Note: the PDK is modified. The flow below ran on IHP SG13G2 with a modified .lib file, in which the cells' delays, pin capacitances and power were randomly rescaled. The results are therefore not those of the original IHP SG13G2. The other PDK files (.lef, .gds, wire RC) are unchanged.

$ cat src/rtl/led_pattern_gen_pkg.sv
// rtl/led_pattern_gen_pkg.sv - mode and direction codes shared by the LED pattern generator
package led_pattern_gen_pkg;

   localparam int MODE_W = 3;

   typedef enum logic [MODE_W-1:0] {
      MODE_ROT_L  = 3'd0,
      MODE_ROT_R  = 3'd1,
      MODE_BOUNCE = 3'd2,
      MODE_BLINK  = 3'd3,
      MODE_COUNT  = 3'd4
   } mode_e;

   typedef enum logic {
      DIR_LEFT  = 1'b0,
      DIR_RIGHT = 1'b1
   } dir_e;

   // Unused codes 5-7 fall back to left rotation.
   function automatic mode_e map_mode(input logic [MODE_W-1:0] m);
      return (m > 3'd4) ? MODE_ROT_L : mode_e'(m);
   endfunction

endpackage

$ cat src/rtl/led_tick_gen.sv
// rtl/led_tick_gen.sv - prescaler with run/pause and speed select, emits a registered step tick
module led_tick_gen #(
   parameter int CNT_W   = 25,
   parameter int CNT_MAX = 24_999_999
) (
   input  logic       clk_50,
   input  logic       reset,
   input  logic       run,
   input  logic [1:0] speed,
   output logic       o_step,
   output logic       o_tick
);

   localparam logic [CNT_W-1:0] MAX_CNT = CNT_W'(CNT_MAX);

   logic [CNT_W-1:0] r_cnt;
   logic [CNT_W-1:0] w_term;

   // >= lets a speed-up mid-count step on the very next cycle.
   assign w_term = MAX_CNT >> speed;
   assign o_step = run && (r_cnt >= w_term);

   always_ff @(posedge clk_50 or negedge reset) begin
      if (!reset) begin
         r_cnt  <= '0;
         o_tick <= 1'b0;
      end else if (!run) begin
         o_tick <= 1'b0;
      end else if (o_step) begin
         r_cnt  <= '0;
         o_tick <= 1'b1;
      end else begin
         r_cnt  <= r_cnt + CNT_W'(1);
         o_tick <= 1'b0;
      end
   end

endmodule

$ cat src/rtl/led_pattern_gen.sv
// rtl/led_pattern_gen.sv - multi-mode active-low LED pattern generator
module led_pattern_gen
   import led_pattern_gen_pkg::*;
#(
   parameter int LED_NUM = 4,
   parameter int CNT_W   = 25,
   parameter int CNT_MAX = 24_999_999
) (
   input  logic               clk_50,
   input  logic               reset,
   input  logic               run,
   input  logic [1:0]         speed,
   input  logic [2:0]         mode,
   output logic [LED_NUM-1:0] led,
   output logic               tick,
   output logic [2:0]         cur_mode
);

   localparam logic [LED_NUM-1:0] SEED_L   = {{(LED_NUM-1){1'b1}}, 1'b0};
   localparam logic [LED_NUM-1:0] SEED_R   = {1'b0, {(LED_NUM-1){1'b1}}};
   localparam logic [LED_NUM-1:0] SEED_OFF = {LED_NUM{1'b1}};

   logic [LED_NUM-1:0] r_led;
   mode_e              r_mode;
   dir_e               r_dir;

   logic               w_step;
   mode_e              w_req;
   logic [LED_NUM-1:0] w_led_next;
   dir_e               w_dir_next;
   logic [LED_NUM-1:0] w_shl;
   logic [LED_NUM-1:0] w_shr;

   led_tick_gen #(
      .CNT_W   (CNT_W),
      .CNT_MAX (CNT_MAX)
   ) u_tick_gen (
      .clk_50 (clk_50),
      .reset  (reset),
      .run    (run),
      .speed  (speed),
      .o_step (w_step),
      .o_tick (tick)
   );

   assign w_req = map_mode(mode);
   assign w_shl = {r_led[LED_NUM-2:0], 1'b1};
   assign w_shr = {1'b1, r_led[LED_NUM-1:1]};

   always_comb begin
      w_led_next = r_led;
      w_dir_next = r_dir;
      if (w_req != r_mode) begin
         w_dir_next = DIR_LEFT;
         case (w_req)
            MODE_ROT_L, MODE_BOUNCE: w_led_next = SEED_L;
            MODE_ROT_R:              w_led_next = SEED_R;
            default:                 w_led_next = SEED_OFF;
         endcase
      end else begin
         case (r_mode)
            MODE_ROT_L: w_led_next = {r_led[LED_NUM-2:0], r_led[LED_NUM-1]};
            MODE_ROT_R: w_led_next = {r_led[0], r_led[LED_NUM-1:1]};
            MODE_BOUNCE: begin
               // Flip direction as the lit LED lands on an end so it stays there one step.
               if (r_dir == DIR_LEFT) begin
                  w_led_next = w_shl;
                  if (!w_shl[LED_NUM-1]) w_dir_next = DIR_RIGHT;
               end else begin
                  w_led_next = w_shr;
                  if (!w_shr[0]) w_dir_next = DIR_LEFT;
               end
            end
            MODE_BLINK: w_led_next = ~r_led;
            MODE_COUNT: w_led_next = ~(~r_led + LED_NUM'(1));
            default:    w_led_next = r_led;
         endcase
      end
   end

   always_ff @(posedge clk_50 or negedge reset) begin
      if (!reset) begin
         r_led  <= SEED_L;
         r_mode <= MODE_ROT_L;
         r_dir  <= DIR_LEFT;
      end else if (w_step) begin
         r_led  <= w_led_next;
         r_mode <= w_req;
         r_dir  <= w_dir_next;
      end
   end

   assign led      = r_led;
   assign cur_mode = r_mode;

endmodule

$ cat config.mk
export PLATFORM = ihp-sg13g2
export DESIGN_NAME = led_pattern_gen
export DESIGN_NICKNAME = d
export VERILOG_FILES = /design/src/rtl/led_pattern_gen_pkg.sv /design/src/rtl/led_tick_gen.sv /design/src/rtl/led_pattern_gen.sv
export SDC_FILE = /design/constraint.sdc
export NUM_CORES = 1
export LEC_CHECK = 0
export ABC_AREA = 1
export BUFFER_PORTS_ARGS = -buffer_cell sg13g2_buf_2
export CORE_AREA = 25 25 121 124
export DETAILED_ROUTE_END_ITERATION = 7
export DIE_AREA = 0 0 146 149
export HOLD_SLACK_MARGIN = 0.08
export LIB_FILES = /design/modified/sg13g2_stdcell_typ_1p20V_25C.lib
export PLACE_DENSITY = 0.67
export SYNTH_ARGS = -nofsm -noshare
export SYNTH_HDL_FRONTEND = slang
export SYNTH_HIERARCHICAL = 1
export SYNTH_SLANG_ARGS = --single-unit
$ cat constraint.sdc
create_clock -name clk_50 -period 1.2 [get_ports clk_50]
set_input_delay 0 -clock clk_50 [delete_from_list [all_inputs] [get_ports clk_50]]
set_output_delay 0 -clock clk_50 [all_outputs]
set_load 0.01 [all_outputs]
$ cat ihp-sg13g2_excerpts/config.mk
# Excerpt of ihp-sg13g2/config.mk
# A value set with ?= is a default, which the design's own settings replace.
export DONT_USE_CELLS += \
sg13g2_lgcp_1 \
sg13g2_sighold \
sg13g2_slgcp_1 \
sg13g2_dfrbp_2
export IO_PLACER_V ?= Metal2
export IO_PLACER_H ?= Metal3
export MIN_ROUTING_LAYER    ?= Metal2
export MAX_ROUTING_LAYER    ?= Metal5
$ cat ihp-sg13g2_excerpts/tech.lef
# Excerpt of ihp-sg13g2/lef/sg13g2_tech.lef
LAYER Metal2
  TYPE ROUTING ;
  DIRECTION VERTICAL ;
  PITCH 0.48 ;
  WIDTH 0.20 ;
END Metal2
LAYER Metal3
  TYPE ROUTING ;
  DIRECTION HORIZONTAL ;
  PITCH 0.42 ;
  WIDTH 0.20 ;
END Metal3
LAYER Metal4
  TYPE ROUTING ;
  DIRECTION VERTICAL ;
  PITCH 0.48 ;
  WIDTH 0.20 ;
END Metal4
LAYER Metal5
  TYPE ROUTING ;
  DIRECTION HORIZONTAL ;
  PITCH 0.42 ;
  WIDTH 0.20 ;
END Metal5
# Excerpt of ihp-sg13g2/lef/sg13g2_stdcell.lef
SITE CoreSite
  CLASS CORE ;
  SIZE 0.48 BY 3.78 ;
END CoreSite
$ cat ihp-sg13g2_excerpts/setRC.tcl
# Excerpt of ihp-sg13g2/setRC.tcl
# Resistance in kohm and capacitance in pF, per um of wire. Final timing uses extracted values instead.
set_layer_rc -layer Metal2 -resistance 2.53519E-03 -capacitance 1.69121E-04
set_layer_rc -layer Metal3 -resistance 1.54329E-03 -capacitance 1.82832E-04
set_layer_rc -layer Metal4 -resistance 6.31424E-04 -capacitance 1.66454E-04
set_layer_rc -layer Metal5 -resistance 6.84051E-04 -capacitance 8.57431E-05
set_wire_rc -signal -resistance 2.07259E-03 -capacitance 1.73072E-04
set_wire_rc -clock -resistance 2.48603E-03 -capacitance 1.44812E-04
$ cat ihp-sg13g2_excerpts/modified/cells.lib
/* modified .lib (not the original values) */
/* An excerpt, not the whole library; the values are the modified ones that the flow read. It holds,
   for a selection of cell families, the type with the most instances after synthesis (run 1). Some
   cells of the worst setup path after layout (run 1) are included. Delay tables are given for some
   arcs of that path, cut to the rows and columns near its slews and loads. Where several tables fit
   an arc's edges, the slowest sets its delay; tables that set no delay on this path are left out.
   Further tables are examples, with their first few index points only. Other cells, attributes and
   tables are omitted. */
/* /design/modified/sg13g2_stdcell_typ_1p20V_25C.lib (modified) */
library (sg13g2_stdcell_typ_1p20V_25C) {
  delay_model : table_lookup;
  capacitive_load_unit (1,pf);
  leakage_power_unit : "1pW";
  time_unit : "1ns";
  voltage_unit : "1V";
  nom_voltage : 1.2;
  power_lut_template (POWER_7x7ds1) {
    variable_1 : input_transition_time;
    variable_2 : total_output_net_capacitance;
  }
  lu_table_template (TIMING_DELAY_7x7ds1) {
    variable_1 : input_net_transition;
    variable_2 : total_output_net_capacitance;
  }
  power_lut_template (passive_POWER_7x1ds1) {
    variable_1 : input_transition_time;
  }
  cell (sg13g2_a21o_1) {
    area : 12.7008;
    cell_leakage_power : 104.475;
    pin (X) {
      direction : "output";
      function : "((A1*A2)+B1)";
      max_capacitance : 0.3;
      timing () {
        related_pin : "B1";
        timing_sense : positive_unate;
        timing_type : combinational;
        when : "(A1 * !A2)";
        cell_fall (TIMING_DELAY_7x7ds1) {
          index_1 ("0.0186, 0.0966");
          index_2 ("0.001, 0.0234, 0.039");
          values ( \
            "0.0775206, 0.133088, 0.164003", \
            "0.105393, 0.16128, 0.192469" \
          );
        }
      }
    }
    pin (A1) {
      direction : "input";
      capacitance : 0.00190231;
      rise_capacitance : 0.00189699;
      fall_capacitance : 0.00190763;
    }
    pin (A2) {
      direction : "input";
      capacitance : 0.00196514;
      rise_capacitance : 0.00199597;
      fall_capacitance : 0.0019343;
    }
    pin (B1) {
      direction : "input";
      capacitance : 0.00184214;
      rise_capacitance : 0.00188717;
      fall_capacitance : 0.00179712;
    }
  }
  cell (sg13g2_and2_1) {
    area : 9.072;
    cell_leakage_power : 173.389;
    pin (X) {
      direction : "output";
      function : "(A*B)";
      max_capacitance : 0.3;
      timing () {
        related_pin : "A";
        timing_sense : positive_unate;
        timing_type : combinational;
        cell_rise (TIMING_DELAY_7x7ds1) {
          index_1 ("0.0186, 0.0966, 0.174");
          index_2 ("0.001, 0.0234, 0.039");
          values ( \
            "0.0570158, 0.116171, 0.153755", \
            "0.084699, 0.144691, 0.18221", \
            "0.102865, 0.163568, 0.201281" \
          );
        }
      }
    }
    pin (A) {
      direction : "input";
      capacitance : 0.00213575;
      rise_capacitance : 0.00213727;
      fall_capacitance : 0.00213422;
    }
    pin (B) {
      direction : "input";
      capacitance : 0.00213034;
      rise_capacitance : 0.00217518;
      fall_capacitance : 0.0020855;
    }
  }
  cell (sg13g2_buf_8) {
    area : 23.5872;
    cell_leakage_power : 921.278;
    pin (X) {
      direction : "output";
      function : "A";
      max_capacitance : 2.4;
      timing () {
        related_pin : "A";
        timing_sense : positive_unate;
        timing_type : combinational;
        cell_rise (TIMING_DELAY_7x7ds1) {
          index_1 ("0.0186, 0.0966, 0.174");
          index_2 ("0.001, 0.1872, 0.312");
          values ( \
            "0.0273765, 0.0630684, 0.0845632", \
            "0.0459025, 0.0821706, 0.103592", \
            "0.0579552, 0.0951854, 0.116561" \
          );
        }
      }
    }
    pin (A) {
      direction : "input";
      capacitance : 0.0071096;
      rise_capacitance : 0.00722835;
      fall_capacitance : 0.00699086;
    }
  }
  cell (sg13g2_dfrbpq_1) {
    area : 48.9888;
    cell_leakage_power : 699.407;
    pin (Q) {
      direction : "output";
      function : "IQ";
      max_capacitance : 0.3;
      timing () {
        related_pin : "CLK";
        timing_sense : non_unate;
        timing_type : rising_edge;
        cell_rise (TIMING_DELAY_7x7ds1) {
          index_1 ("0.0186, 0.0966");
          index_2 ("0.001, 0.0234, 0.039");
          values ( \
            "0.103166, 0.146227, 0.174816", \
            "0.127963, 0.171403, 0.200068" \
          );
        }
      }
    }
    pin (CLK) {
      direction : "input";
      capacitance : 0.00285277;
      rise_capacitance : 0.00305843;
      fall_capacitance : 0.00261283;
      internal_power () {
        rise_power (passive_POWER_7x1ds1) {
          index_1 ("0.0186, 0.0966, 0.174");
          values ( \
            "0.00916884, 0.00884821, 0.00887013" \
          );
        }
      }
    }
    pin (D) {
      direction : "input";
      capacitance : 0.00146221;
      rise_capacitance : 0.00145182;
      fall_capacitance : 0.00147261;
    }
    pin (RESET_B) {
      direction : "input";
      capacitance : 0.00523926;
      rise_capacitance : 0.00524949;
      fall_capacitance : 0.00523073;
    }
    ff (IQ,IQN) {
      clear : "RESET_B'";
      clocked_on : "CLK";
      next_state : "D";
    }
  }
  cell (sg13g2_inv_1) {
    area : 5.4432;
    cell_leakage_power : 55.4428;
    pin (Y) {
      direction : "output";
      function : "!(A)";
      max_capacitance : 0.3;
      timing () {
        related_pin : "A";
        timing_sense : negative_unate;
        timing_type : combinational;
        cell_fall (TIMING_DELAY_7x7ds1) {
          index_1 ("0.0186, 0.0966");
          index_2 ("0.001, 0.0234, 0.039");
          values ( \
            "0.0139187, 0.0505037, 0.0746256", \
            "0.0277789, 0.082495, 0.108837" \
          );
        }
      }
      internal_power () {
        related_pin : "A";
        rise_power (POWER_7x7ds1) {
          index_1 ("0.0186, 0.0966, 0.174");
          index_2 ("0.001, 0.0234");
          values ( \
            "0.00170057, 0.00218683", \
            "0.00170007, 0.00191615", \
            "0.00190557, 0.00185377" \
          );
        }
      }
    }
    pin (A) {
      direction : "input";
      capacitance : 0.00237998;
      rise_capacitance : 0.00242294;
      fall_capacitance : 0.00233704;
    }
  }
  cell (sg13g2_nand2_1) {
    area : 7.2576;
    cell_leakage_power : 55.247;
    pin (Y) {
      direction : "output";
      function : "!(A*B)";
      max_capacitance : 0.3;
      internal_power () {
        related_pin : "B";
        rise_power (POWER_7x7ds1) {
          index_1 ("0.0186, 0.0966, 0.174");
          index_2 ("0.001, 0.0234");
          values ( \
            "0.0012468, 0.0013411", \
            "0.00114929, 0.00125409", \
            "0.00122365, 0.00121467" \
          );
        }
      }
    }
    pin (A) {
      direction : "input";
      capacitance : 0.00227988;
      rise_capacitance : 0.00231284;
      fall_capacitance : 0.00224693;
    }
    pin (B) {
      direction : "input";
      capacitance : 0.00235271;
      rise_capacitance : 0.00244586;
      fall_capacitance : 0.00225956;
    }
  }
  cell (sg13g2_nand2_2) {
    area : 10.8864;
    pin (Y) {
      direction : "output";
      function : "!(A*B)";
      max_capacitance : 0.6;
      timing () {
        related_pin : "A";
        timing_sense : negative_unate;
        timing_type : combinational;
        cell_fall (TIMING_DELAY_7x7ds1) {
          index_1 ("0.0186, 0.0966");
          index_2 ("0.001, 0.0468");
          values ( \
            "0.0172106, 0.0796619", \
            "0.0301718, 0.105329" \
          );
        }
      }
    }
    pin (A) {
      direction : "input";
      capacitance : 0.00441738;
      rise_capacitance : 0.00449053;
      fall_capacitance : 0.00434423;
    }
    pin (B) {
      direction : "input";
      capacitance : 0.00451337;
      rise_capacitance : 0.00470232;
      fall_capacitance : 0.00432442;
    }
  }
  cell (sg13g2_nor2_1) {
    area : 7.2576;
    cell_leakage_power : 103.654;
    pin (Y) {
      direction : "output";
      function : "!(A+B)";
      max_capacitance : 0.3;
      timing () {
        related_pin : "A";
        timing_sense : negative_unate;
        timing_type : combinational;
        cell_rise (TIMING_DELAY_7x7ds1) {
          index_1 ("0.0186, 0.0966");
          index_2 ("0.001, 0.0234");
          values ( \
            "0.0314609, 0.129688", \
            "0.049208, 0.15303" \
          );
        }
      }
    }
    pin (A) {
      direction : "input";
      capacitance : 0.00258458;
      rise_capacitance : 0.00256035;
      fall_capacitance : 0.0026088;
    }
    pin (B) {
      direction : "input";
      capacitance : 0.0024812;
      rise_capacitance : 0.00254385;
      fall_capacitance : 0.00241854;
    }
  }
  cell (sg13g2_o21ai_1) {
    area : 9.072;
    cell_leakage_power : 119.042;
    pin (Y) {
      direction : "output";
      function : "!((A1+A2)*B1)";
      max_capacitance : 0.3;
      timing () {
        related_pin : "B1";
        timing_sense : negative_unate;
        timing_type : combinational;
        when : "(!A1 * A2)";
        cell_fall (TIMING_DELAY_7x7ds1) {
          index_1 ("0.0186, 0.0966");
          index_2 ("0.001, 0.0234");
          values ( \
            "0.0174035, 0.07149", \
            "0.0292517, 0.0939958" \
          );
        }
      }
    }
    pin (A1) {
      direction : "input";
      capacitance : 0.00262981;
      rise_capacitance : 0.00270206;
      fall_capacitance : 0.00255756;
    }
    pin (A2) {
      direction : "input";
      capacitance : 0.00260567;
      rise_capacitance : 0.00275148;
      fall_capacitance : 0.00245985;
    }
    pin (B1) {
      direction : "input";
      capacitance : 0.00250351;
      rise_capacitance : 0.0025737;
      fall_capacitance : 0.00243332;
    }
  }
  cell (sg13g2_xnor2_1) {
    area : 14.5152;
    cell_leakage_power : 142.18;
    pin (Y) {
      direction : "output";
      function : "!(A^B)";
      max_capacitance : 0.3;
      timing () {
        related_pin : "A";
        timing_sense : non_unate;
        timing_type : combinational;
        cell_rise (TIMING_DELAY_7x7ds1) {
          index_1 ("0.0186, 0.0966, 0.174");
          index_2 ("0.001, 0.0234");
          values ( \
            "0.0467806, 0.160317", \
            "0.0704665, 0.187981", \
            "0.0851806, 0.211876" \
          );
        }
      }
    }
    pin (A) {
      direction : "input";
      capacitance : 0.00404769;
      rise_capacitance : 0.00407159;
      fall_capacitance : 0.00402379;
    }
    pin (B) {
      direction : "input";
      capacitance : 0.00366358;
      rise_capacitance : 0.00367892;
      fall_capacitance : 0.00364825;
    }
  }
}
# results with the modified .lib
Use of the excerpt's cells after synthesis (run 1):

Cells by type
* nand2_1: number 111, area 805.6 µm²
* inv_1: number 77, area 419.1 µm²
* dfrbpq_1: number 34, area 1665.6 µm²
* o21ai_1: number 23, area 208.7 µm²
* xnor2_1: number 11, area 159.7 µm²
* nor2_1: number 10, area 72.6 µm²
* nand2_2: number 8, area 87.1 µm²
* buf_8: number 4, area 94.3 µm²
* a21o_1: number 4, area 50.8 µm²
* and2_1: number 1, area 9.1 µm²
* other types (16): number 90, area 890.9 µm²
* all cells: number 373, area 4463.4 µm²

Cell delays on the worst setup path of the routed design (run 1):

With extracted wires. A load is pins plus wire; the timer also models wire resistance, so a delay can differ from the table's value at that load.

* path type: flip-flop to flip-flop
* clock arrival at the launching flip-flop: 0.0990 ns

Arc by arc
* dfrbpq_1: arc CLK -> Q, transitions rise -> rise, wire delay to the input 0.0000 ns, input slew 0.0196 ns, fanout 5, load 0.0169 pF, arc delay 0.1339 ns, arrival at the output 0.2330 ns
* nand3_1: arc A -> Y, transitions rise -> fall, wire delay to the input 0.0001 ns, input slew 0.0505 ns, fanout 3, load 0.0146 pF, arc delay 0.0866 ns, arrival at the output 0.3197 ns
* nor2_1: arc A -> Y, transitions fall -> rise, wire delay to the input 0.0002 ns, input slew 0.0878 ns, fanout 1, load 0.0034 pF, arc delay 0.0584 ns, arrival at the output 0.3783 ns
* nand2_1: arc A -> Y, transitions rise -> fall, wire delay to the input 0.0000 ns, input slew 0.0395 ns, fanout 1, load 0.0040 pF, arc delay 0.0308 ns, arrival at the output 0.4092 ns
* nand3_1: arc A -> Y, transitions fall -> rise, wire delay to the input 0.0000 ns, input slew 0.0235 ns, fanout 1, load 0.0037 pF, arc delay 0.0216 ns, arrival at the output 0.4308 ns
* nand2_1: arc A -> Y, transitions rise -> fall, wire delay to the input 0.0000 ns, input slew 0.0201 ns, fanout 1, load 0.0028 pF, arc delay 0.0238 ns, arrival at the output 0.4546 ns
* nand2_1: arc A -> Y, transitions fall -> rise, wire delay to the input 0.0000 ns, input slew 0.0176 ns, fanout 1, load 0.0028 pF, arc delay 0.0172 ns, arrival at the output 0.4718 ns
* nand2_1: arc A -> Y, transitions rise -> fall, wire delay to the input 0.0000 ns, input slew 0.0163 ns, fanout 1, load 0.0033 pF, arc delay 0.0242 ns, arrival at the output 0.4960 ns
* nand2_1: arc A -> Y, transitions fall -> rise, wire delay to the input 0.0000 ns, input slew 0.0239 ns, fanout 1, load 0.0058 pF, arc delay 0.0237 ns, arrival at the output 0.5197 ns
* nand2_1: arc A -> Y, transitions rise -> fall, wire delay to the input 0.0001 ns, input slew 0.0222 ns, fanout 1, load 0.0031 pF, arc delay 0.0249 ns, arrival at the output 0.5447 ns
* nand2_1: arc A -> Y, transitions fall -> rise, wire delay to the input 0.0000 ns, input slew 0.0227 ns, fanout 1, load 0.0030 pF, arc delay 0.0183 ns, arrival at the output 0.5630 ns
* nand2_1: arc A -> Y, transitions rise -> fall, wire delay to the input 0.0000 ns, input slew 0.0147 ns, fanout 1, load 0.0032 pF, arc delay 0.0236 ns, arrival at the output 0.5867 ns
* nand2_1: arc A -> Y, transitions fall -> rise, wire delay to the input 0.0000 ns, input slew 0.0231 ns, fanout 1, load 0.0028 pF, arc delay 0.0181 ns, arrival at the output 0.6048 ns
* nand2_1: arc A -> Y, transitions rise -> fall, wire delay to the input 0.0000 ns, input slew 0.0148 ns, fanout 3, load 0.0094 pF, arc delay 0.0397 ns, arrival at the output 0.6445 ns
* nand2_1: arc A -> Y, transitions fall -> rise, wire delay to the input 0.0001 ns, input slew 0.0435 ns, fanout 1, load 0.0049 pF, arc delay 0.0259 ns, arrival at the output 0.6705 ns
* nand2_2: arc A -> Y, transitions rise -> fall, wire delay to the input 0.0000 ns, input slew 0.0210 ns, fanout 4, load 0.0199 pF, arc delay 0.0435 ns, arrival at the output 0.7140 ns
* inv_1: arc A -> Y, transitions fall -> rise, wire delay to the input 0.0003 ns, input slew 0.0431 ns, fanout 7, load 0.0273 pF, arc delay 0.0761 ns, arrival at the output 0.7904 ns
* inv_1: arc A -> Y, transitions rise -> fall, wire delay to the input 0.0004 ns, input slew 0.0818 ns, fanout 6, load 0.0174 pF, arc delay 0.0626 ns, arrival at the output 0.8534 ns
* a21o_1: arc B1 -> X, transitions fall -> fall, wire delay to the input 0.0001 ns, input slew 0.0507 ns, fanout 1, load 0.0033 pF, arc delay 0.0947 ns, arrival at the output 0.9482 ns
* nand2_1: arc B -> Y, transitions fall -> rise, wire delay to the input 0.0000 ns, input slew 0.0244 ns, fanout 1, load 0.0039 pF, arc delay 0.0229 ns, arrival at the output 0.9711 ns
* o21ai_1: arc B1 -> Y, transitions rise -> fall, wire delay to the input 0.0000 ns, input slew 0.0184 ns, fanout 1, load 0.0039 pF, arc delay 0.0244 ns, arrival at the output 0.9955 ns
* nand2_1: arc A -> Y, transitions fall -> rise, wire delay to the input 0.0000 ns, input slew 0.0245 ns, fanout 1, load 0.0019 pF, arc delay 0.0166 ns, arrival at the output 1.0122 ns

* data arrival time: 1.0122 ns
* data required time: 1.2246 ns
* path slack: 0.2124 ns

# results with the modified .lib
==> flow_results.xml, run 1 <==
<?xml version="1.0" encoding="UTF-8"?>
<metrics>
  <group name="synth">
    <metric name="synth_compound_gate_area_share" unit="">0.0634</metric>
    <metric name="synth_top_area_share" unit="">0.373</metric>
    <metric name="synth_cells" unit="">373</metric>
    <metric name="syn_nets" unit="">381</metric>
    <metric name="syn_area_per_cell" unit="µm²">12.0</metric>
    <metric name="combinational_family_with_the_most_area_after_synthesis" unit="">simple AND/OR/NAND/NOR gates</metric>
    <metric name="synthMuxAreaShare" unit="">0</metric>
    <metric name="netlist_area" unit="µm²">4460</metric>
    <metric name="synth-simple-area-share" unit="">0.384</metric>
    <metric name="parity_gate_share_of_the_synthesized_area_counting_xor_and_xnor_cells" unit="">0.0488</metric>
    <metric name="most_numerous_cell_in_the_yosys_netlist" unit="">nand2_1</metric>
    <metric name="postSynthRegisterBits" unit="">34</metric>
    <metric name="netlist_top_cells_area" unit="">dfrbpq_1 37%, nand2_1 18%, inv_1 9.4%</metric>
    <metric name="synth_area_leader_cell" unit="">dfrbpq_1</metric>
    <metric name="synth_commonest_cells" unit="">111 x nand2_1, 77 x inv_1, 34 x dfrbpq_1</metric>
    <metric name="yosys_most_used_dff" unit="">dfrbpq_1</metric>
    <metric name="ys_seq_area_frac" unit="">0.373</metric>
    <metric name="synth_cell_type_count" unit="">26</metric>
    <metric name="yosysWarnings" unit="">4</metric>
  </group>
  <group name="setup_path">
    <metric name="worstReg2RegStart" unit="">u_tick_gen/r_cnt[0]</metric>
    <metric name="critical_path.startpoint_type" unit="">flip-flop</metric>
    <metric name="critical_path.max_stage_delay" unit="ns">0.13</metric>
    <metric name="critical-path-top-delay-family" unit="">simple AND/OR/NAND/NOR gates</metric>
    <metric name="timing.critical_path.mode_cell" unit="">nand2_1</metric>
    <metric name="critical_path_arrival" unit="ns">1.01</metric>
    <metric name="worst_path_max_delay_cell" unit="">dfrbpq_1</metric>
    <metric name="required_time_at_the_endpoint_of_the_critical_path" unit="ns">1.22</metric>
    <metric name="endpoint_kind" unit="">flip-flop</metric>
    <metric name="setup.reg_to_reg.worst_slack" unit="ns">0.21</metric>
    <metric name="critical_path_class" unit="">flip-flop to flip-flop</metric>
    <metric name="r2r_end" unit="">led[0]</metric>
    <metric name="critical_path.cell_chain" unit="">nand3_1 &gt; nor2_1 &gt; nand2_1 &gt; nand3_1 &gt; nand2_1 &gt; nand2_1 &gt; nand2_1 &gt; nand2_1 &gt; nand2_1 &gt; nand2_1 &gt; nand2_1 &gt; nand2_1 &gt; nand2_1 &gt; nand2_1 &gt; nand2_2 &gt; inv_1 &gt; inv_1 &gt; a21o_1 &gt; nand2_1 &gt; o21ai_1 &gt; nand2_1</metric>
    <metric name="worst_r2r_path_depth" unit="">21</metric>
    <metric name="critical_path.max_fanout" unit="">7</metric>
    <metric name="critical_path.n_buffers_inverters" unit="">2</metric>
  </group>
  <group name="global_routing">
    <metric name="global_route.usage.total" unit="">0.0515</metric>
    <metric name="antenna_violations_before_repair" unit="">0</metric>
    <metric name="grt_pass1_wl" unit="mm">13.0</metric>
    <metric name="grt-ovfl-total" unit="">0</metric>
    <metric name="first_global_vias" unit="">2381</metric>
    <metric name="pin_count_of_the_biggest_net_entering_global_routing" unit="">9</metric>
  </group>
  <group name="clock_tree">
    <metric name="cts_root_buffer" unit="">buf_4</metric>
    <metric name="clk-insertion-delay-late" unit="ns">0.10</metric>
    <metric name="tritoncts.num_buffers" unit="">9</metric>
    <metric name="count_of_cells_resized_by_post_cts_repair" unit="">0</metric>
    <metric name="ctsLongestPathBuffers" unit="">2</metric>
    <metric name="clk_pin_slew_worst_paths" unit="ns">0.02</metric>
    <metric name="tritoncts" unit="">done</metric>
    <metric name="cts-htree-levels" unit="">3</metric>
    <metric name="clock_sinks" unit="">34</metric>
  </group>
  <group name="routing">
    <metric name="remaining_antenna_violation_count_after_routing" unit="">0</metric>
    <metric name="drt_first_iter_violations" unit="">161</metric>
    <metric name="drc" unit="">0</metric>
    <metric name="drt_pre_antenna_iters" unit="">4</metric>
    <metric name="vias_per_cell" unit="">5.49</metric>
    <metric name="num_vias" unit="">2278</metric>
    <metric name="avgRoutedWirePerCell" unit="µm">17.9</metric>
    <metric name="drt-total-wl" unit="mm">7.43</metric>
  </group>
  <group name="die">
    <metric name="chipWidth" unit="µm">146</metric>
    <metric name="die_height" unit="µm">149</metric>
    <metric name="design.die.area" unit="µm²">21800</metric>
    <metric name="tap_cells" unit="">0</metric>
    <metric name="io_pins" unit="">16</metric>
    <metric name="core_area" unit="µm²">9030</metric>
    <metric name="floorplan.initialDensity" unit="">0.494</metric>
    <metric name="fp-row-count" unit="">25</metric>
  </group>
  <group name="placement">
    <metric name="gp_congestion" unit="">0.472</metric>
    <metric name="dp_hpwl" unit="mm">5.92</metric>
    <metric name="placedCellCount" unit="">393</metric>
    <metric name="number_of_buffers_inserted_by_port_buffering" unit="">15</metric>
  </group>
  <group name="final_layout">
    <metric name="multi_input_area" unit="µm²">2220</metric>
    <metric name="finish.utilization" unit="">0.542</metric>
    <metric name="drive_above_1_share" unit="">0.123</metric>
    <metric name="finish.cell_count_without_fillers" unit="">415</metric>
    <metric name="seq_area" unit="µm²">1670</metric>
    <metric name="area_growth" unit="%">9.67</metric>
    <metric name="fillCellCount" unit="">549</metric>
    <metric name="antenna_cells" unit="">0</metric>
    <metric name="finish.net_count" unit="">419</metric>
  </group>
  <group name="hold_path">
    <metric name="hold_end" unit="">u_tick_gen/r_cnt[20]</metric>
    <metric name="worstHoldPathCells" unit="">8</metric>
    <metric name="worstHoldStart" unit="">speed[0]</metric>
    <metric name="worstHoldPathType" unit="">input port to flip-flop</metric>
  </group>
  <group name="sta">
    <metric name="hold_ws" unit="ns">0.130</metric>
    <metric name="fanout_violations" unit="">0</metric>
    <metric name="hold_viol" unit="">0</metric>
    <metric name="timing_worst_slew_pin_value" unit="ns">0.150</metric>
    <metric name="timing.final.max_slew_violations" unit="">0</metric>
    <metric name="setup_total_negative_slack" unit="ns">0</metric>
    <metric name="post-route-min-period" unit="ns">0.988</metric>
    <metric name="relSlewSlack" unit="">0.940</metric>
    <metric name="fin_worst_skew" unit="ns">0.00235</metric>
    <metric name="timing.final.crit_share" unit="">0.823</metric>
    <metric name="final-setup-viol-count" unit="">0</metric>
    <metric name="clock.fmax" unit="MHz">1010</metric>
    <metric name="grt_setup_unrepaired" unit="">no</metric>
  </group>
  <group name="job">
    <metric name="max_cap_violations" unit="">0</metric>
  </group>
  <group name="outcome">
    <metric name="outcome" unit="">finished, final reports clean</metric>
  </group>
  <group name="pwr">
    <metric name="power-per-cell-area" unit="nW/µm²">663</metric>
    <metric name="max-vdd-ir-drop" unit="V">0.0181</metric>
    <metric name="p_leak" unit="µW">0.366</metric>
  </group>
</metrics>
==> cell families after synthesis <==
group | Yosys count
and+or+nand+nor | 206
AOI/OAI and AO/OA | 29
buffers and inverters | 89
DFF | 34
xor gates and xnor gates | 15
==> metrics by stage <==
stage	instance area (µm²)	setup WS, ns	total power, µW
floorplan	4460	0.349	2240
global placement	4560	0.238	2500
detailed placement	4560	0.208	2510
CTS	4900	0.212	3270
global route	4900	0.0687	3500
finish	4900	0.212	3250
==> state kept, by name (all words and copies together), names as in the netlist <==
signal / flops
u_tick_gen/r_cnt: 25
u_tick_gen/o_tick: 1
cur_mode: 3
r_dir: 1
led: 4
==> layout by cell type, fill, tap and decap left out <==
| cell type | n |
|---|---|
| nor3_2 | 2 |
| nand4_1 | 10 |
| nand3b_1 | 1 |
| inv_1 | 77 |
| a221oi_1 | 1 |
| nor4_1 | 3 |
| nand2_2 | 8 |
| nand2_1 | 111 |
| a21oi_1 | 1 |
| buf_2 | 15 |
| xor2_1 | 4 |
| inv_4 | 1 |
| nand3_1 | 22 |
| buf_1 | 11 |
| xnor2_1 | 11 |
| buf_4 | 15 |
| nor2b_1 | 1 |
| o21ai_1 | 23 |
| nor2_1 | 10 |
| nor2_2 | 5 |
| a21o_1 | 4 |
| nand2b_1 | 27 |
| nor3_1 | 5 |
| and2_1 | 1 |
| dlygate4sd3_1 | 7 |
| inv_2 | 5 |
| dfrbpq_1 | 34 |
==> where the power goes <==
| group | internal, µW | switching (µW) | total [µW] |
|---|---|---|---|
| clock network | 456 | 277 | 733 |
| logic | 330 | 494 | 824 |
| registers | 1550 | 140 | 1690 |
| total | 2340 | 911 | 3250 |
==> per-layer routing <==
| layer | vias up | wire, µm | GRT usage | part of all wire |
|---|---|---|---|---|
| Metal5 | - | 0 | 0 | 0 |
| Metal3 | 36 | 3410 | 0.0845 | 0.46 |
| Metal4 | 0 | 137 | 0 | 0.018 |
| Metal1 | 1241 | - | - | - |
| Metal2 | 1001 | 3880 | 0.127 | 0.52 |
==> tightest hold or removal path, stage by stage <==
cell and delay [ns]:
buf_2 0.03, nand2_1 0.03, o21ai_1 0.02, nand2b_1 0.03, nand2b_1 0.02, inv_1 0.03
nand4_1 0.03, nand2_1 0.02
==> timing repair <==
item                                   in CTS  in global routing
hold buffers                                7                  0
endpoints found under the hold margin      13                  0
setup buffers                               0                  0
==> area by class of cell <==
cell class	instances	area share
repair buffers	33	0.0675
flip-flops and latches	34	0.340
inverters	83	0.0953
multi-input cells	250	0.453
clock buffers	15	0.0445
==> worst max path at each step <==
stage             end  slack (ns)  cells after the start           startpoint
2_1_floorplan  led[0]        0.35                     22  u_tick_gen/r_cnt[0]
3_3_place_gp   led[0]        0.24                     20             speed[1]
3_5_place_dp   led[0]        0.21                     20             speed[1]
6_report       led[0]        0.21                     21  u_tick_gen/r_cnt[0]
5_1_grt        led[0]        0.07                     21  u_tick_gen/r_cnt[0]
4_1_cts        led[0]        0.21                     21  u_tick_gen/r_cnt[0]
Note: power is estimated with default switching activity, not from simulation.
==> run 2: changes to the inputs <==
==> constraint.sdc (replaced) <==
create_clock -name clk_50 -period 1.01 [get_ports clk_50]
set_input_delay 0 -clock clk_50 [delete_from_list [all_inputs] [get_ports clk_50]]
set_output_delay 0 -clock clk_50 [all_outputs]
set_load 0.01 [all_outputs]
# results with the modified .lib
==> flow_results.xml, run 2 (synthesized netlist as in run 1, its figures left out) <==
<?xml version="1.0" encoding="UTF-8"?>
<metrics>
  <group name="setup_path">
    <metric name="critical_path.startpoint_type" unit="">flip-flop</metric>
    <metric name="critical_path_class" unit="">flip-flop to flip-flop</metric>
    <metric name="critical_path_arrival" unit="ns">0.93</metric>
    <metric name="critical_path.max_stage_delay" unit="ns">0.13</metric>
    <metric name="setup.reg_to_reg.worst_slack" unit="ns">0.10</metric>
    <metric name="critical_path.n_buffers_inverters" unit="">2</metric>
    <metric name="endpoint_kind" unit="">flip-flop</metric>
    <metric name="cp.depth" unit="">21</metric>
    <metric name="critical_path.cell_chain" unit="">nand3_1 &gt; nor2_1 &gt; nand2_1 &gt; nand3_1 &gt; nand2_1 &gt; nand2_1 &gt; nand2_1 &gt; nand2_1 &gt; nand2_1 &gt; nand2_1 &gt; nand2_1 &gt; nand2_1 &gt; nand2_1 &gt; nand2_1 &gt; nand2_2 &gt; inv_2 &gt; inv_2 &gt; a21o_1 &gt; nand2_1 &gt; o21ai_1 &gt; nand2_1</metric>
    <metric name="cp-startpoint" unit="">u_tick_gen/r_cnt[0]</metric>
    <metric name="worstReg2RegStart" unit="">u_tick_gen/r_cnt[0]</metric>
    <metric name="required_time_at_the_endpoint_of_the_critical_path" unit="ns">1.03</metric>
    <metric name="timing.critical_path.mode_cell" unit="">nand2_1</metric>
    <metric name="critical_path.endpoint" unit="">led[0]</metric>
    <metric name="critical-path-top-delay-family" unit="">simple AND/OR/NAND/NOR gates</metric>
    <metric name="worst_path_max_delay_cell" unit="">dfrbpq_1</metric>
    <metric name="r2r_end" unit="">led[0]</metric>
    <metric name="critical_path.max_fanout" unit="">6</metric>
    <metric name="worst_r2r_path_depth" unit="">21</metric>
  </group>
  <group name="outcome">
    <metric name="outcome" unit="">finished, final reports clean</metric>
  </group>
  <group name="die">
    <metric name="floorplan.initialDensity" unit="">0.494</metric>
    <metric name="die_height" unit="µm">149</metric>
    <metric name="io_pins" unit="">16</metric>
    <metric name="tap_cells" unit="">0</metric>
    <metric name="fp-row-count" unit="">25</metric>
    <metric name="design.die.area" unit="µm²">21800</metric>
    <metric name="chipWidth" unit="µm">146</metric>
    <metric name="core_area" unit="µm²">9030</metric>
  </group>
  <group name="final_layout">
    <metric name="multi_input_area" unit="µm²">2220</metric>
    <metric name="area_growth" unit="%">12.1</metric>
    <metric name="finish.net_count" unit="">433</metric>
    <metric name="seq_area" unit="µm²">1670</metric>
    <metric name="fillCellCount" unit="">538</metric>
    <metric name="commonest_non_fill_non_tap_cells_in_the_layout" unit="">111 x nand2_1, 74 x inv_1, 33 x dfrbpq_1, 27 x nand2b_1, 25 x buf_1</metric>
    <metric name="drive_above_1_share" unit="">0.128</metric>
    <metric name="registers.top_by_ff_count" unit="">u_tick_gen/r_cnt</metric>
    <metric name="most_frequent_standard_cell_in_the_layout_excluding_fill_and_tap_cells" unit="">nand2_1</metric>
    <metric name="post-route-cell-area" unit="µm²">5000</metric>
    <metric name="largest_register_ff_count" unit="">25</metric>
    <metric name="antenna_cells" unit="">0</metric>
  </group>
  <group name="sta">
    <metric name="post-route-min-period" unit="ns">0.909</metric>
    <metric name="final-setup-viol-count" unit="">0</metric>
    <metric name="relSlewSlack" unit="">0.941</metric>
    <metric name="grt_setup_unrepaired" unit="">no</metric>
    <metric name="fin_worst_skew" unit="ns">0.00285</metric>
    <metric name="timing.final.crit_share" unit="">0.900</metric>
    <metric name="timing_worst_slew_pin_value" unit="ns">0.148</metric>
    <metric name="hold_viol" unit="">0</metric>
    <metric name="timing.final.max_slew_violations" unit="">0</metric>
    <metric name="final.setup.worst_slack" unit="ns">0.101</metric>
    <metric name="fanout_violations" unit="">0</metric>
    <metric name="setup_total_negative_slack" unit="ns">0</metric>
    <metric name="clock.fmax" unit="MHz">1100</metric>
  </group>
  <group name="clock_tree">
    <metric name="tritoncts" unit="">done</metric>
    <metric name="ctsLongestPathBuffers" unit="">2</metric>
    <metric name="cts-htree-levels" unit="">3</metric>
    <metric name="tritoncts.num_buffers" unit="">9</metric>
    <metric name="clk_pin_slew_worst_paths" unit="ns">0.02</metric>
    <metric name="clk-insertion-delay-late" unit="ns">0.10</metric>
    <metric name="cts_root_buffer" unit="">buf_4</metric>
    <metric name="clock_sinks" unit="">34</metric>
  </group>
  <group name="pwr">
    <metric name="comb_power_share" unit="">0.260</metric>
    <metric name="clock_power_share" unit="">0.222</metric>
    <metric name="design_internal_power" unit="µW">2790</metric>
    <metric name="power-per-cell-area" unit="nW/µm²">777</metric>
    <metric name="swShare" unit="">0.282</metric>
    <metric name="max-vdd-ir-drop" unit="V">0.0115</metric>
    <metric name="p_leak" unit="µW">0.361</metric>
    <metric name="sequentialPowerShare" unit="">0.518</metric>
    <metric name="power.switching" unit="µW">1100</metric>
  </group>
  <group name="routing">
    <metric name="num_vias" unit="">2374</metric>
    <metric name="drt-total-wl" unit="mm">7.88</metric>
    <metric name="vias_per_cell" unit="">5.53</metric>
    <metric name="drt_pre_antenna_iters" unit="">5</metric>
    <metric name="remaining_antenna_violation_count_after_routing" unit="">0</metric>
    <metric name="drc" unit="">0</metric>
    <metric name="drt_first_iter_violations" unit="">190</metric>
    <metric name="route.metal4.wl" unit="µm">307</metric>
    <metric name="avgRoutedWirePerCell" unit="µm">18.4</metric>
    <metric name="route.layer.metal2.wl" unit="mm">4.00</metric>
    <metric name="routed.top_layer" unit="">Metal4</metric>
    <metric name="detailroute.wirelength.metal3" unit="mm">3.57</metric>
  </group>
  <group name="placement">
    <metric name="dpl_worst_slack" unit="ns">0.0320</metric>
    <metric name="placement.cell_area" unit="µm²">4620</metric>
    <metric name="gp_congestion" unit="">0.479</metric>
    <metric name="number_of_buffers_inserted_by_port_buffering" unit="">15</metric>
    <metric name="dp_hpwl" unit="mm">6.12</metric>
  </group>
  <group name="global_routing">
    <metric name="antenna_violations_before_repair" unit="">0</metric>
    <metric name="pin_count_of_the_biggest_net_entering_global_routing" unit="">9</metric>
    <metric name="grt-ovfl-total" unit="">0</metric>
    <metric name="global_route.usage.total" unit="">0.0527</metric>
    <metric name="grt_pass1_wl" unit="mm">13.2</metric>
    <metric name="first_global_vias" unit="">2379</metric>
  </group>
  <group name="hold_path">
    <metric name="worstHoldPathType" unit="">input port to async pin</metric>
  </group>
  <group name="job">
    <metric name="max_cap_violations" unit="">0</metric>
  </group>
</metrics>
[run 2: cell types whose count changed in the layout (fill, tap and decap cells not counted)]
cell | previous run | this run
buf_1 | 11 | 25
dfrbpq_1 | 34 | 33
inv_2 | 5 | 8
dfrbpq_2 | 0 | 1
inv_1 | 77 | 74
[run 2: power by group through the flow]
stage / combinational, µW / clock, µW / sequential, µW
2_1_floorplan: 687 / 0 / 1970
3_3_place_gp: 967 / 0 / 2010
3_5_place_dp: 974 / 0 / 2020
4_1_cts: 995 / 889 / 2010
5_1_grt: 1180 / 958 / 2040
6_report: 1010 / 863 / 2010
[run 2: worst min-delay path by stage]
stage,startpoint,end,slack [ns],cells after the start
detailed placement,reset,u_tick_gen/o_tick,0.11,1
finish,reset,u_tick_gen/o_tick,0.18,2
global route,reset,u_tick_gen/o_tick,0.18,2
CTS,reset,u_tick_gen/o_tick,0.18,2
global placement,reset,u_tick_gen/o_tick,0.11,1
floorplan,reset,cur_mode[0],0.06,0
[run 2: repair_timing]
| action | in CTS | in global routing |
|---|---|---|
| endpoints found under the setup margin | 0 | 7 |
| endpoints found under the hold margin | 10 | 0 |
| hold buffers | 7 | 0 |
| setup buffers | 0 | 6 |
| resized for setup | 0 | 4 |
[run 2: cell type report]
type                       instances  area share
inverter                          83      0.0943
clock buffer                      15      0.0435
timing repair buffer              47      0.0863
multi-input combinational        250       0.443
sequential                        34       0.333
[run 2: metrics by stage]
step                utilization  power [µW]  std cells  hold slack [ns]
finish                    0.554        3890        429            0.179
global route              0.554        4180        429            0.183
CTS                       0.549        3900        423            0.177
detailed placement        0.512        2990        401            0.110
global placement          0.512        2980        401            0.105
floorplan                     -        2660        373           0.0640
[run 2: metal layers]
metal / vias up / track usage
Metal1: 1270 / -
Metal4: 0 / 0.000858
Metal5: - / 0
Metal3: 55 / 0.0852
Metal2: 1049 / 0.130
==> run 3: changes to the inputs <==
--- a/config.mk
+++ b/config.mk
@@ -5,11 +5,10 @@
 export SDC_FILE = /design/constraint.sdc
 export NUM_CORES = 1
 export LEC_CHECK = 0
-export ABC_AREA = 1
 export BUFFER_PORTS_ARGS = -buffer_cell sg13g2_buf_2
-export CORE_AREA = 25 25 121 124
+export CORE_AREA = 25 25 118 121
 export DETAILED_ROUTE_END_ITERATION = 7
-export DIE_AREA = 0 0 146 149
+export DIE_AREA = 0 0 143 146
 export HOLD_SLACK_MARGIN = 0.08
 export LIB_FILES = /design/modified/sg13g2_stdcell_typ_1p20V_25C.lib
 export PLACE_DENSITY = 0.67
# results with the modified .lib
==> flow_results.xml, run 3 <==
<?xml version="1.0" encoding="UTF-8"?>
<metrics>
  <group name="final_layout">
    <metric name="finish.cell_count_without_fillers" unit="">349</metric>
    <metric name="area_growth" unit="%">17.0</metric>
    <metric name="fillCellCount" unit="">506</metric>
    <metric name="registers.top_by_ff_count" unit="">u_tick_gen/r_cnt</metric>
    <metric name="drive_above_1_share" unit="">0.160</metric>
    <metric name="antenna_cells" unit="">0</metric>
    <metric name="commonest_non_fill_non_tap_cells_in_the_layout" unit="">42 x buf_1, 27 x dfrbpq_1, 26 x and2_1, 20 x nand2_1</metric>
    <metric name="finish.net_count" unit="">353</metric>
    <metric name="seq_area" unit="µm²">1680</metric>
    <metric name="largest_register_ff_count" unit="">25</metric>
    <metric name="multi_input_area" unit="µm²">2250</metric>
    <metric name="most_frequent_standard_cell_in_the_layout_excluding_fill_and_tap_cells" unit="">buf_1</metric>
  </group>
  <group name="job">
    <metric name="max_cap_violations" unit="">0</metric>
  </group>
  <group name="clock_tree">
    <metric name="cts_root_buffer" unit="">buf_4</metric>
    <metric name="tritoncts" unit="">done</metric>
    <metric name="tritoncts.num_buffers" unit="">9</metric>
    <metric name="ctsLongestPathBuffers" unit="">2</metric>
    <metric name="cts-htree-levels" unit="">3</metric>
    <metric name="clock_sinks" unit="">34</metric>
    <metric name="clk_pin_slew_worst_paths" unit="ns">0.02</metric>
    <metric name="clk-insertion-delay-late" unit="ns">0.10</metric>
  </group>
  <group name="synth">
    <metric name="ys_seq_area_frac" unit="">0.402</metric>
    <metric name="postSynthRegisterBits" unit="">34</metric>
    <metric name="synth_cell_type_count" unit="">33</metric>
    <metric name="syn_area_per_cell" unit="µm²">14.8</metric>
    <metric name="syn_nets" unit="">288</metric>
    <metric name="netlist_area" unit="µm²">4140</metric>
    <metric name="netlist_top_cells_area" unit="">dfrbpq_1 40%, and2_1 5.9%, xnor2_1 5.3%</metric>
    <metric name="yosysWarnings" unit="">4</metric>
    <metric name="synth_top_area_share" unit="">0.402</metric>
    <metric name="most_numerous_cell_in_the_yosys_netlist" unit="">dfrbpq_1</metric>
    <metric name="synth_cells" unit="">280</metric>
    <metric name="synth_commonest_cells" unit="">34 x dfrbpq_1, 27 x and2_1, 20 x nand2_1</metric>
    <metric name="synth_area_leader_cell" unit="">dfrbpq_1</metric>
    <metric name="yosys_most_used_dff" unit="">dfrbpq_1</metric>
  </group>
  <group name="setup_path">
    <metric name="worst_path_max_delay_cell" unit="">or4_1</metric>
    <metric name="endpoint_kind" unit="">flip-flop</metric>
    <metric name="r2r_end" unit="">led[0]</metric>
    <metric name="setup.reg_to_reg.worst_slack" unit="ns">0.02</metric>
    <metric name="critical_path_class" unit="">flip-flop to flip-flop</metric>
    <metric name="critical_path_arrival" unit="ns">1.00</metric>
    <metric name="critical_path.max_stage_delay" unit="ns">0.18</metric>
    <metric name="critical_path.max_fanout" unit="">3</metric>
    <metric name="critical_path.n_buffers_inverters" unit="">5</metric>
    <metric name="required_time_at_the_endpoint_of_the_critical_path" unit="ns">1.02</metric>
    <metric name="critical_path.cell_chain" unit="">buf_1 &gt; and2_2 &gt; o21ai_1 &gt; or4_1 &gt; a221oi_1 &gt; o21ai_1 &gt; buf_2 &gt; inv_4 &gt; inv_4 &gt; buf_8 &gt; nor3_2 &gt; a221oi_1</metric>
    <metric name="worstReg2RegStart" unit="">u_tick_gen/r_cnt[18]</metric>
    <metric name="worst_r2r_path_depth" unit="">12</metric>
    <metric name="critical_path.startpoint_type" unit="">flip-flop</metric>
    <metric name="critical-path-top-delay-family" unit="">simple AND/OR/NAND/NOR gates</metric>
  </group>
  <group name="pwr">
    <metric name="p_leak" unit="µW">0.360</metric>
    <metric name="power-per-cell-area" unit="nW/µm²">599</metric>
    <metric name="post-layout-total-power" unit="µW">2900</metric>
    <metric name="max-vdd-ir-drop" unit="V">0.00410</metric>
  </group>
  <group name="sta">
    <metric name="timing.final.max_slew_violations" unit="">0</metric>
    <metric name="hold_viol" unit="">0</metric>
    <metric name="grt_setup_unrepaired" unit="">yes</metric>
    <metric name="final-setup-viol-count" unit="">0</metric>
    <metric name="clock.fmax" unit="MHz">1010</metric>
    <metric name="timing.final.crit_share" unit="">0.981</metric>
    <metric name="fanout_violations" unit="">0</metric>
    <metric name="timing_worst_slew_pin_value" unit="ns">0.207</metric>
    <metric name="post-route-min-period" unit="ns">0.991</metric>
    <metric name="fin_worst_skew" unit="ns">0.00237</metric>
    <metric name="final.setup.worst_slack" unit="ns">0.0187</metric>
    <metric name="relSlewSlack" unit="">0.918</metric>
  </group>
  <group name="placement">
    <metric name="gp_congestion" unit="">0.476</metric>
    <metric name="dpl_worst_slack" unit="ns">0.0198</metric>
    <metric name="placedCellCount" unit="">317</metric>
    <metric name="dp_hpwl" unit="mm">5.61</metric>
    <metric name="number_of_buffers_inserted_by_port_buffering" unit="">15</metric>
  </group>
  <group name="routing">
    <metric name="route.metal4.wl" unit="µm">195</metric>
    <metric name="drc" unit="">0</metric>
    <metric name="drt_pre_antenna_iters" unit="">4</metric>
    <metric name="detailroute.wirelength.metal3" unit="mm">3.28</metric>
    <metric name="num_vias" unit="">2130</metric>
    <metric name="remaining_antenna_violation_count_after_routing" unit="">0</metric>
    <metric name="drt_first_iter_violations" unit="">138</metric>
    <metric name="vias_per_cell" unit="">6.10</metric>
    <metric name="routed.top_layer" unit="">Metal4</metric>
    <metric name="drt-total-wl" unit="mm">7.65</metric>
    <metric name="avgRoutedWirePerCell" unit="µm">21.9</metric>
    <metric name="route.layer.metal2.wl" unit="mm">4.18</metric>
  </group>
  <group name="global_routing">
    <metric name="grt-ovfl-total" unit="">0</metric>
    <metric name="grt_pass1_wl" unit="mm">12.3</metric>
    <metric name="antenna_violations_before_repair" unit="">0</metric>
    <metric name="first_global_vias" unit="">2134</metric>
    <metric name="pin_count_of_the_biggest_net_entering_global_routing" unit="">9</metric>
    <metric name="global_route.usage.total" unit="">0.0523</metric>
  </group>
  <group name="die">
    <metric name="fp-row-count" unit="">25</metric>
    <metric name="die_height" unit="µm">146</metric>
    <metric name="floorplan.initialDensity" unit="">0.476</metric>
    <metric name="design.die.area" unit="µm²">20900</metric>
    <metric name="io_pins" unit="">16</metric>
    <metric name="core_area" unit="µm²">8710</metric>
    <metric name="chipWidth" unit="µm">143</metric>
    <metric name="tap_cells" unit="">0</metric>
  </group>
  <group name="hold_path">
    <metric name="worstHoldPathCells" unit="">3</metric>
    <metric name="hold_end" unit="">cur_mode[0]</metric>
    <metric name="worstHoldStart" unit="">mode[0]</metric>
    <metric name="worstHoldPathType" unit="">input port to flip-flop</metric>
  </group>
  <group name="outcome">
    <metric name="outcome" unit="">finished, final reports clean</metric>
  </group>
</metrics>
## run 3: final cells by class
type / count / share of cell area
clock buffers: 15 / 0.0449
inverters: 17 / 0.0213
multi-input cells: 216 / 0.463
flip-flops and latches: 34 / 0.346
repair buffers: 67 / 0.125
## run 3: worst max path at each step
stage | startpoint | endpoint | depth (start not counted)
after floorplan | u_tick_gen/r_cnt[20] | cur_mode[0] | 11
after global placement | u_tick_gen/r_cnt[20] | r_dir | 12
after detailed placement | u_tick_gen/r_cnt[20] | r_dir | 11
after CTS | u_tick_gen/r_cnt[20] | r_dir | 12
after global routing | u_tick_gen/r_cnt[18] | led[0] | 12
final | u_tick_gen/r_cnt[18] | led[0] | 12
## run 3: cells by family after synthesis
kind of cell / Yosys count / share of synthesized area
AOI/OAI and AO/OA: 53 / 0.132
muxes: 4 / 0.0184
DFF: 34 / 0.402
buffers and inverters: 30 / 0.0635
xor gates and xnor gates: 22 / 0.0771
and+or+nand+nor: 137 / 0.307
## run 3: through the flow
stage | hold slack, ns | instance area, µm² | util | setup TNS (ns)
final | 0.115 | 4850 | 0.557 | 0
after global routing | 0.121 | 4850 | 0.557 | -0.0614
after CTS | 0.103 | 4660 | 0.535 | 0
after detailed placement | 0.103 | 4370 | 0.502 | 0
after global placement | 0.104 | 4370 | 0.502 | 0
after floorplan | 0.0597 | 4150 | - | 0
## run 3: layer usage
layer | global-route usage | vias to the layer above
Metal1 | - | 1130
Metal2 | 0.133 | 953
Metal3 | 0.0798 | 47
Metal4 | 0.00153 | 0
Metal5 | 0 | -
## run 3: worst register-to-register path: stages (launching register included)
cell and delay (ns):
dfrbpq_2 0.12, buf_1 0.03, and2_2 0.09, o21ai_1 0.03
or4_1 0.18, a221oi_1 0.14, o21ai_1 0.05, buf_2 0.04
inv_4 0.02, inv_4 0.02, buf_8 0.03, nor3_2 0.07
a221oi_1 0.08
## run 3: what timing repair did
action / 4_1_cts / 5_1_grt
setup buffers: 0 / 13
resized for setup: 0 / 21
hold buffers: 4 / 0
hold endpoints to repair: 7 / 0
endpoints found under the setup margin: 0 / 25
## run 3: where the power goes
part           total [µW]  internal [µW]  switching, µW
sequential           1720           1640           85.2
clock                 888            542            346
combinational         291            158            133
total                2900           2340            565
